===== config.mk =====
export PLATFORM = asap7
export DESIGN_NAME = aes50_io_reset_seq_flat
export DESIGN_NICKNAME = d
export VERILOG_FILES = /design/src/rtl/aes50_io_reset_seq_if.sv /design/src/rtl/aes50_io_reset_seq.sv /design/src/flat_wrapper.sv
export SDC_FILE = /design/constraint.sdc
export NUM_CORES = 1
export LEC_CHECK = 0
export BUFFER_PORTS_ARGS = -buffer_cell BUFx4_ASAP7_75t_R
export CAP_MARGIN = 10
export CORE_ASPECT_RATIO = 0.75
export CORE_MARGIN = 1.2
export CORE_UTILIZATION = 57
export CORNER = WC
export DETAILED_ROUTE_END_ITERATION = 8
export PLACE_DENSITY = 0.8
export RECOVER_POWER = 100
export SLEW_MARGIN = 20
export SYNTH_ARGS = -nofsm -noshare
export SYNTH_HDL_FRONTEND = slang
export SYNTH_SLANG_ARGS = --single-unit

===== constraint.sdc =====
# times in ps, capacitances in fF
create_clock -name clk -period 510 [get_ports clk]
set_input_delay 127.5 -clock clk [delete_from_list [all_inputs] [get_ports clk]]
set_output_delay 127.5 -clock clk [all_outputs]
set_load 1 [all_outputs]

===== src/rtl/aes50_io_reset_seq_if.sv =====
// Handshake bundle between the AES50 IO reset sequencer and its environment.
// The sequencer is the slave: it takes restart/pll_lock and drives the resets and status.
interface aes50_io_reset_seq_if;
    logic       restart;
    logic       pll_lock;
    logic       pll_rst;
    logic       clk_ddr_reset;
    logic       txd_reset;
    logic       rxd_reset;
    logic       ready;
    logic [2:0] state;
    logic       lock_err;

    modport master (
        output restart,
        output pll_lock,
        input  pll_rst,
        input  clk_ddr_reset,
        input  txd_reset,
        input  rxd_reset,
        input  ready,
        input  state,
        input  lock_err
    );

    modport slave (
        input  restart,
        input  pll_lock,
        output pll_rst,
        output clk_ddr_reset,
        output txd_reset,
        output rxd_reset,
        output ready,
        output state,
        output lock_err
    );
endinterface


===== src/rtl/aes50_io_reset_seq.sv =====
// AES50 IO reset sequencer: PLL reset, settle/lock wait, then ordered release of the DDR
// clock-out, RMII TX and RMII RX gearbox resets. AES50_SEQ_LOCK_EN adds PLL lock monitoring.
module aes50_io_reset_seq #(
    parameter int unsigned PLL_RST_CYCLES     = 16,
    parameter int unsigned LOCK_WAIT_CYCLES   = 1024,
    parameter int unsigned LOCK_STABLE_CYCLES = 64,
    parameter int unsigned GAP_CYCLES         = 4
) (
    input logic                 clk,
    input logic                 reset_n,
    aes50_io_reset_seq_if.slave io
);

    typedef enum logic [2:0] {
        StPllRst  = 3'd0,
        StPllWait = 3'd1,
        StTxRel   = 3'd2,
        StRxRel   = 3'd3,
        StRun     = 3'd4,
        StFault   = 3'd5
    } state_e;

    function automatic int unsigned max2(input int unsigned a, input int unsigned b);
        return (a > b) ? a : b;
    endfunction

    localparam int unsigned MaxCycles = max2(max2(PLL_RST_CYCLES, LOCK_WAIT_CYCLES),
                                             max2(LOCK_STABLE_CYCLES, GAP_CYCLES));
    localparam int unsigned CntW = $clog2(MaxCycles) + 1;

    localparam logic [CntW-1:0] PllRstLast   = CntW'(PLL_RST_CYCLES - 1);
    localparam logic [CntW-1:0] LockWaitLast = CntW'(LOCK_WAIT_CYCLES - 1);
    localparam logic [CntW-1:0] GapLast      = CntW'(GAP_CYCLES - 1);

    state_e          state_q, state_d;
    logic [CntW-1:0] cnt_q, cnt_d;
    logic            entry;
    logic            counting;

    logic pll_rst_q, pll_rst_d;
    logic clk_ddr_reset_q, clk_ddr_reset_d;
    logic txd_reset_q, txd_reset_d;
    logic rxd_reset_q, rxd_reset_d;
    logic ready_q, ready_d;

    // Lock monitor: stability counter plus lock-loss detection while the IO path is live.
`ifdef AES50_SEQ_LOCK_EN
    localparam int unsigned      StabW    = $clog2(LOCK_STABLE_CYCLES) + 1;
    localparam logic [StabW-1:0] StabLast = StabW'(LOCK_STABLE_CYCLES - 1);

    logic [StabW-1:0] stab_q, stab_d;
    logic             stab_done;
    logic             lock_lost;
    logic             lock_err_q, lock_err_d;

    assign stab_done = io.pll_lock && (stab_q == StabLast);
    assign lock_lost = !io.pll_lock && (state_q inside {StTxRel, StRxRel, StRun});

    always_comb begin
        stab_d = stab_q;
        if (entry || !io.pll_lock) begin
            stab_d = '0;
        end else if ((state_q == StPllWait) && !stab_done) begin
            stab_d = stab_q + StabW'(1);
        end
    end

    always_ff @(posedge clk or negedge reset_n) begin
        if (!reset_n) begin
            stab_q     <= '0;
            lock_err_q <= 1'b0;
        end else begin
            stab_q     <= stab_d;
            lock_err_q <= lock_err_d;
        end
    end

    assign io.lock_err = lock_err_q;
`else
    logic unused_pll_lock;
    assign unused_pll_lock = io.pll_lock;
    assign io.lock_err     = 1'b0;
`endif

    always_comb begin
        state_d = state_q;
        case (state_q)
            StPllRst: begin
                if (cnt_q == PllRstLast) state_d = StPllWait;
            end
            StPllWait: begin
`ifdef AES50_SEQ_LOCK_EN
                if (stab_done) begin
                    state_d = StTxRel;
                end else if (cnt_q == LockWaitLast) begin
                    state_d = StFault;
                end
`else
                if (cnt_q == LockWaitLast) state_d = StTxRel;
`endif
            end
            StTxRel: begin
                if (cnt_q == GapLast) state_d = StRxRel;
            end
            StRxRel: begin
                if (cnt_q == GapLast) state_d = StRun;
            end
            StRun: begin
                state_d = StRun;
            end
`ifdef AES50_SEQ_LOCK_EN
            StFault: begin
                state_d = StFault;
            end
`endif
            default: begin
                state_d = StPllRst;
            end
        endcase

`ifdef AES50_SEQ_LOCK_EN
        if (lock_lost) state_d = StPllRst;
`endif
        if (io.restart) state_d = StPllRst;
    end

    // A restart while already in PLL_RST must still restart the hold time.
    assign entry    = io.restart || (state_d != state_q);
    assign counting = state_q inside {StPllRst, StPllWait, StTxRel, StRxRel};

    always_comb begin
        cnt_d = cnt_q;
        if (entry) begin
            cnt_d = '0;
        end else if (counting) begin
            cnt_d = cnt_q + CntW'(1);
        end
    end

    // Outputs are decoded from the next state so they change on the entering edge.
    always_comb begin
        pll_rst_d       = 1'b1;
        clk_ddr_reset_d = 1'b1;
        txd_reset_d     = 1'b1;
        rxd_reset_d     = 1'b1;
        ready_d         = 1'b0;
`ifdef AES50_SEQ_LOCK_EN
        lock_err_d      = 1'b0;
`endif
        case (state_d)
            StPllWait: begin
                pll_rst_d = 1'b0;
            end
            StTxRel: begin
                pll_rst_d       = 1'b0;
                clk_ddr_reset_d = 1'b0;
                txd_reset_d     = 1'b0;
            end
            StRxRel: begin
                pll_rst_d       = 1'b0;
                clk_ddr_reset_d = 1'b0;
                txd_reset_d     = 1'b0;
                rxd_reset_d     = 1'b0;
            end
            StRun: begin
                pll_rst_d       = 1'b0;
                clk_ddr_reset_d = 1'b0;
                txd_reset_d     = 1'b0;
                rxd_reset_d     = 1'b0;
                ready_d         = 1'b1;
            end
`ifdef AES50_SEQ_LOCK_EN
            StFault: begin
                pll_rst_d  = 1'b0;
                lock_err_d = 1'b1;
            end
`endif
            default: begin
                pll_rst_d = 1'b1;
            end
        endcase
    end

    always_ff @(posedge clk or negedge reset_n) begin
        if (!reset_n) begin
            state_q         <= StPllRst;
            cnt_q           <= '0;
            pll_rst_q       <= 1'b1;
            clk_ddr_reset_q <= 1'b1;
            txd_reset_q     <= 1'b1;
            rxd_reset_q     <= 1'b1;
            ready_q         <= 1'b0;
        end else begin
            state_q         <= state_d;
            cnt_q           <= cnt_d;
            pll_rst_q       <= pll_rst_d;
            clk_ddr_reset_q <= clk_ddr_reset_d;
            txd_reset_q     <= txd_reset_d;
            rxd_reset_q     <= rxd_reset_d;
            ready_q         <= ready_d;
        end
    end

    assign io.pll_rst       = pll_rst_q;
    assign io.clk_ddr_reset = clk_ddr_reset_q;
    assign io.txd_reset     = txd_reset_q;
    assign io.rxd_reset     = rxd_reset_q;
    assign io.ready         = ready_q;
    assign io.state         = state_q;

endmodule

===== src/flat_wrapper.sv =====
// flat-port wrapper written by rule: the top's interface ports become plain ports
module aes50_io_reset_seq_flat 
#(
    parameter int unsigned PLL_RST_CYCLES     = 16,
    parameter int unsigned LOCK_WAIT_CYCLES   = 1024,
    parameter int unsigned LOCK_STABLE_CYCLES = 64,
    parameter int unsigned GAP_CYCLES         = 4
)
  (clk, reset_n, io_restart, io_pll_lock, io_pll_rst, io_clk_ddr_reset, io_txd_reset, io_rxd_reset, io_ready, io_state, io_lock_err);
  aes50_io_reset_seq_if io_i ();
  input logic clk;
  input logic reset_n;
  input wire logic [$bits(io_i.restart)-1:0] io_restart;
  input wire logic [$bits(io_i.pll_lock)-1:0] io_pll_lock;
  output wire logic [$bits(io_i.pll_rst)-1:0] io_pll_rst;
  output wire logic [$bits(io_i.clk_ddr_reset)-1:0] io_clk_ddr_reset;
  output wire logic [$bits(io_i.txd_reset)-1:0] io_txd_reset;
  output wire logic [$bits(io_i.rxd_reset)-1:0] io_rxd_reset;
  output wire logic [$bits(io_i.ready)-1:0] io_ready;
  output wire logic [$bits(io_i.state)-1:0] io_state;
  output wire logic [$bits(io_i.lock_err)-1:0] io_lock_err;
  assign io_i.restart = io_restart;
  assign io_i.pll_lock = io_pll_lock;
  assign io_pll_rst = io_i.pll_rst;
  assign io_clk_ddr_reset = io_i.clk_ddr_reset;
  assign io_txd_reset = io_i.txd_reset;
  assign io_rxd_reset = io_i.rxd_reset;
  assign io_ready = io_i.ready;
  assign io_state = io_i.state;
  assign io_lock_err = io_i.lock_err;
  aes50_io_reset_seq #(.PLL_RST_CYCLES(PLL_RST_CYCLES), .LOCK_WAIT_CYCLES(LOCK_WAIT_CYCLES), .LOCK_STABLE_CYCLES(LOCK_STABLE_CYCLES), .GAP_CYCLES(GAP_CYCLES)) u_core (.clk(clk), .reset_n(reset_n), .io(io_i));
endmodule

==> impl_metrics.yaml, run 1 <==
synth:
  synth_seq_cells: 17
  synthArstFlopShare_pct: 100
  netlist_instances: 101
  syn_area_per_cell_um2: 0.143
  synth_area_leaders: "DFFASRHQNx1 (45%), BUFx2 (5.1%), OA211x2 (4.9%)"
  synth_cell_types: 27
  synth_largest_area_cell: "DFFASRHQNx1"
  yosysWarningCount: 1
  synth.cell_area_um2: 14.4
  synth_top_area_share_pct: 44.7
  synth_ff_type: "DFFASRHQNx1"
  ys_seq_area_share_pct: 44.7
critical_path:
  cp_cell_sequence: "OR4x1 -> OR3x1 -> OR3x1 -> XNOR2x2 -> OR4x1 -> OAI22x1"
  critPathLaunchType: "flip-flop"
  crit_type: "reg2reg"
  cpMaxStageDelayCell: "DFFASRHQNx1"
  cp_top_family: "simple AND/OR/NAND/NOR gates"
  critPathBufInv: 0
  r2r_start: "u_core.cnt_q[4]$_DFFE_PN0P_"
  r2r_slack_ps: 22
  arrival_ps: 523
  crit_path_end: "u_core.cnt_q[10]$_DFFE_PN0P_"
  critPathLaunch: "u_core.cnt_q[4]$_DFFE_PN0P_"
  cp.required_ps: 544
  crit_cells: 6
  slowest_delay_ps: 122
  end_kind: "flip-flop"
  cp_max_fo: 5
  timing.rr.end: "u_core.cnt_q[10]$_DFFE_PN0P_"
  rr_worst_depth: 6
finish:
  final_core_util_pct: 72.8
  antenna_cells: 0
  drive_above_1_share_pct: 32.5
  nFillCells: 130
  fin_nets: 131
  final_cells: 156
  synthToLayoutAreaGrowth_pct: 17.2
global_routing:
  grt_pass1_wl_um: 428
  grt_max_degree: 18
  grt_use_total_pct: 6.28
  gr-total-overflow: 0
  grt_pass1_vias: 940
timing:
  post-route-period-util_pct: 95.8
  rsz0062_at_grt: "no"
  fin_skew_ps: 6.24
  finalHoldViolations: 0
  tightest_slew_ps: 121
  max_freq_mhz: 2050
  whs_ps: 67.1
  tns_ps: 0
  finalSetupViolations: 0
  finalMaxSlewViolations: 0
  period_needed_ps: 488
  relSlewSlack_pct: 62.3
floorplanning:
  io_pins: 13
  die_y_um: 6.75
  rows: 15
  die_x_um: 8.20
  die_area_um2: 55.4
  core_area_um2: 23.2
  start_util_pct: 62.1
clock_tree:
  clock_latency_ps: 66
  clockBufferDepth: 2
  postCtsSetupRepairBufs: 0
  clock-sinks: 17
  cts_max_level: 1
  cts_tree: "done"
  cts_buffers: 3
  cts.hold.buffers_added: 0
  cts_root_buf: "BUFx2"
  cts.repair.resized: 0
  clk_pin_slew_worst_paths_ps: 43
pwr:
  power_frac_comb_pct: 12.2
  p_sw_uw: 12.9
  ir_drop_v: 0.00189
  clockPowerShare_pct: 38.4
  p_sw_share_pct: 31.8
  p_leak_nw: 192
  seqPwrFrac_pct: 49.5
  p_per_area_nw_per_um2: 2400
  p_int_uw: 27.4
routing:
  drc: 0
  wl_m4_um: 25
  wire_per_inst_um: 1.67
  dr.pass1.iters: 2
  drtIter0Drc: 14
  routed_wl_um: 260
  viasPerCell: 6.65
  m2_length_um: 95
  dr_total_vias: 1037
  routed-wl-m3_um: 130
  drtAntennaViolNets: 0
min_path:
  hold_path.class: "in2async"
place:
  numPortBuffers: 10
  placedCellCount: 152
  gp_congestion: 0.478
  dp_hpwl_um: 201
run:
  cap_violations: 0
status:
  outcome: "finished clean"
-- layout make-up --
class | count | area, µm² | area share, %
tie cells | 18 | 0.787 | 4.66
repair buffers | 15 | 1.36 | 8.03
inverters | 10 | 0.437 | 2.59
clock buffers | 4 | 0.292 | 1.73
well taps | 30 | 0.875 | 5.18
flip-flops and latches | 17 | 6.44 | 38.2
multi-input cells | 62 | 6.69 | 39.6
-- flip-flops by register name, summed over array words and instances, names as in the netlist --
register,count
u_core.io.pll_rst,1
u_core.cnt_q,11
u_core.io.rxd_reset,1
u_core.io.state,2
u_core.io.ready,1
u_core.io.clk_ddr_reset,1
-- worst min-delay path by stage --
stage | to | slack [ps]
2_1_floorplan | u_core.io.clk_ddr_reset$_DFF_PN1_ | 85
3_3_place_gp | u_core.cnt_q[10]$_DFFE_PN0P_ | 126
3_5_place_dp | u_core.cnt_q[10]$_DFFE_PN0P_ | 127
4_1_cts | u_core.cnt_q[9]$_DFFE_PN0P_ | 63
5_1_grt | u_core.io.state[1]$_DFF_PN0_ | 66
6_report | u_core.io.ready$_DFF_PN0_ | 67
-- Yosys cell counts, types with 2 or more instances --
cell type	number
DFFASRHQNx1	17
BUFx2	10
INVx1	9
OA211x2	6
AND3x1	5
AO21x1	5
OA21x2	5
OAI21x1	5
OR3x1	5
AND2x2	4
NAND2x1	4
AOI21x1	3
OR4x1	3
XOR2x2	3
AND5x1	2
NOR2x1	2
OR5x1	2
XNOR2x2	2
-- power groups by stage --
stage               logic [mW]  clock network, mW  registers [mW]
finish                 0.00493             0.0155          0.0200
global route           0.00522             0.0167          0.0200
CTS                    0.00490             0.0156          0.0200
detailed placement     0.00489                  0          0.0206
global placement       0.00480                  0          0.0206
floorplan              0.00341                  0          0.0208
-- stage by stage --
stage,cell area (µm²),setup WS [ps],total power [mW]
after CTS,16.9,26.9,0.0405
after global routing,16.9,14.5,0.0420
final,16.9,21.6,0.0405
after global placement,16.6,36.1,0.0254
after floorplan,15.1,54.8,0.0242
after detailed placement,16.6,32.5,0.0255
-- cells in the final DEF (no fill, tap or decap) --
cell / count
OA211x2: 6
XOR2x2: 3
AOI21x1: 3
AND5x1: 2
OR5x1: 2
NAND2x1: 4
NOR2x1: 2
XNOR2x2: 2
OA21x2: 5
AND2x2: 4
TIEHIx1: 17
OAI21x1: 5
DFFASRHQNx1: 17
INVx1: 10
AND3x1: 5
OR3x1: 5
TIELOx1: 1
AND4x1: 1
AOI211x1: 1
AO21x1: 5
BUFx2: 10
BUFx4: 9
OR2x2: 1
AO22x1: 1
NOR2x2: 1
OAI22x1: 1
OR4x1: 3
-- routing by layer --
metal	GRT usage, %	vias up	share of wire [%]
M6	0	0	0
M3	13.0	76	50
M5	2.05	0	3.1
M7	0	-	0
M2	13.3	570	37
M1	-	378	-
M4	2.37	13	9.6
-- cell families after synthesis --
logic type,share of synthesized area [%]
and+or+nand+nor,19.8
AOI/OAI and AO/OA,21.1
buffers and inverters,8.20
DFF,44.7
xor gates and xnor gates,5.57
other,0.607
Power figures use the tool's default switching activity.
==> run 2: changes to the inputs <==
CTS_BUF_LIST = BUFx16f_ASAP7_75t_R   (was default)
==> run 2 against run 1 <==
  * Clock-buffer cell count down 1
  * Flip-flop and latch count is the same
  * Via count rose by 4.6%
  * Clock skew down 3.9 ps
==> impl_metrics.yaml, run 2 (synthesis gave the netlist of run 1 again) <==
critical_path:
  r2r_start: "u_core.cnt_q[4]$_DFFE_PN0P_"
  cp.required_ps: 524
  cp_cell_sequence: "OR4x1 -> OR3x1 -> OR3x1 -> XNOR2x2 -> OR4x1 -> OAI22x1"
  slowest_delay_ps: 112
  rr_worst_depth: 6
  cp_max_fo: 5
  crit_type: "reg2reg"
  timing.rr.end: "u_core.cnt_q[10]$_DFFE_PN0P_"
  cpMaxStageDelayCell: "DFFASRHQNx1"
  critPathLaunchType: "flip-flop"
  r2r_slack_ps: 27
  cp_top_family: "simple AND/OR/NAND/NOR gates"
  arrival_ps: 497
  critPathBufInv: 0
  end_kind: "flip-flop"
timing:
  finalHoldViolations: 0
  fin_skew_ps: 2.33
  period_needed_ps: 483
  tightest_slew_ps: 120
  tns_ps: 0
  post-route-period-util_pct: 94.7
  relSlewSlack_pct: 62.4
  max_freq_mhz: 2070
  rsz0062_at_grt: "no"
  finalSetupViolations: 0
  finalMaxSlewViolations: 0
clock_tree:
  cts_max_level: 1
  cts_root_buf: "BUFx16f"
  cts.hold.buffers_added: 0
  cts.repair.resized: 0
  postCtsSetupRepairBufs: 0
  clock_latency_ps: 49
  cts_tree: "done"
  cts_buffers: 3
  clk_pin_slew_worst_paths_ps: 13
  clock-sinks: 17
  clockBufferDepth: 2
routing:
  routed-wl-m3_um: 137
  top_layer: "M5"
  dr_total_vias: 1085
  routed_wl_um: 271
  wl_m4_um: 26
  drtIter0Drc: 11
  viasPerCell: 6.96
  drc: 0
  wire_per_inst_um: 1.74
  m2_length_um: 101
  drtAntennaViolNets: 0
  dr.pass1.iters: 2
finish:
  final_core_util_pct: 75.9
  drive_above_1_share_pct: 31.7
  layout_common_cells: "DFFASRHQNx1 (17), TIEHIx1 (17), INVx1 (11)"
  largest_register_ffs: 11
  nFillCells: 118
  largest-register: "u_core.cnt_q"
  antenna_cells: 0
  fin_nets: 131
  synthToLayoutAreaGrowth_pct: 22.2
pwr:
  p_per_area_nw_per_um2: 3930
  totalPowerFinal_uw: 69.2
  p_leak_nw: 209
  ir_drop_v: 0.00439
place:
  dp_hpwl_um: 201
  numPortBuffers: 10
  gp_congestion: 0.478
floorplanning:
  io_pins: 13
  die_x_um: 8.20
  rows: 15
  core_area_um2: 23.2
  die_y_um: 6.75
  die_area_um2: 55.4
  start_util_pct: 62.1
min_path:
  hold_path.class: "in2async"
global_routing:
  grt_max_degree: 18
  grt_use_total_pct: 6.40
  grt_pass1_wl_um: 440
  grt_pass1_vias: 961
  gr-total-overflow: 0
status:
  outcome: "finished clean"
run:
  cap_violations: 0
run 2: cell count changes in the layout (fill, tap and decap cells not counted):
cell / before / now
INVx1: 10 / 11
BUFx2: 10 / 6
BUFx16f: 0 / 3
run 2: power breakdown:
part | internal [mW] | switching (mW) | total, mW
logic | 0.00170 | 0.00311 | 0.00497
clock network | 0.0320 | 0.0118 | 0.0439
registers | 0.0198 | 0.000458 | 0.0203
run 2: layout make-up:
cell class,count,area (µm²),area share [%]
flip-flops and latches,17,6.44,36.6
well taps,30,0.875,4.97
multi-input cells,62,6.69,38.0
tie cells,18,0.787,4.47
clock buffers,3,0.962,5.47
repair buffers,15,1.36,7.71
inverters,10,0.437,2.49
clock inverters,1,0.0437,0.249
run 2: metrics by stage:
step	area [µm²]	setup WS (ps)	instances	hold slack, ps
global route	17.6	20.1	156	99.6
detailed placement	16.6	32.5	152	127
global placement	16.6	36.1	152	126
CTS	17.6	33.9	156	90.9
finish	17.6	27.1	156	96.4
floorplan	15.1	54.8	117	84.7
run 2: how the worst max path moves through the flow:
stage | slack (ps) | depth (start not counted) | start | to
3_3_place_gp | 36 | 6 | u_core.cnt_q[4]$_DFFE_PN0P_ | u_core.cnt_q[10]$_DFFE_PN0P_
6_report | 27 | 6 | u_core.cnt_q[4]$_DFFE_PN0P_ | u_core.cnt_q[10]$_DFFE_PN0P_
5_1_grt | 20 | 6 | u_core.cnt_q[4]$_DFFE_PN0P_ | u_core.cnt_q[10]$_DFFE_PN0P_
4_1_cts | 34 | 6 | u_core.cnt_q[4]$_DFFE_PN0P_ | u_core.cnt_q[10]$_DFFE_PN0P_
3_5_place_dp | 32 | 6 | u_core.cnt_q[4]$_DFFE_PN0P_ | u_core.cnt_q[10]$_DFFE_PN0P_
2_1_floorplan | 55 | 6 | u_core.cnt_q[2]$_DFFE_PN0P_ | u_core.cnt_q[10]$_DFFE_PN0P_
run 2: worst register-to-register path, stage delays in order (launching register included):
cell and delay, ps:
DFFASRHQNx1 112, OR4x1 91, OR3x1 58, OR3x1 52, XNOR2x2 47, OR4x1 63
OAI22x1 26
run 2: per-layer routing:
layer	global-route usage [%]	vias to the layer above
M6	0	0
M7	0	-
M5	1.31	0
M3	13.8	94
M1	-	378
M4	2.37	15
M2	13.6	598
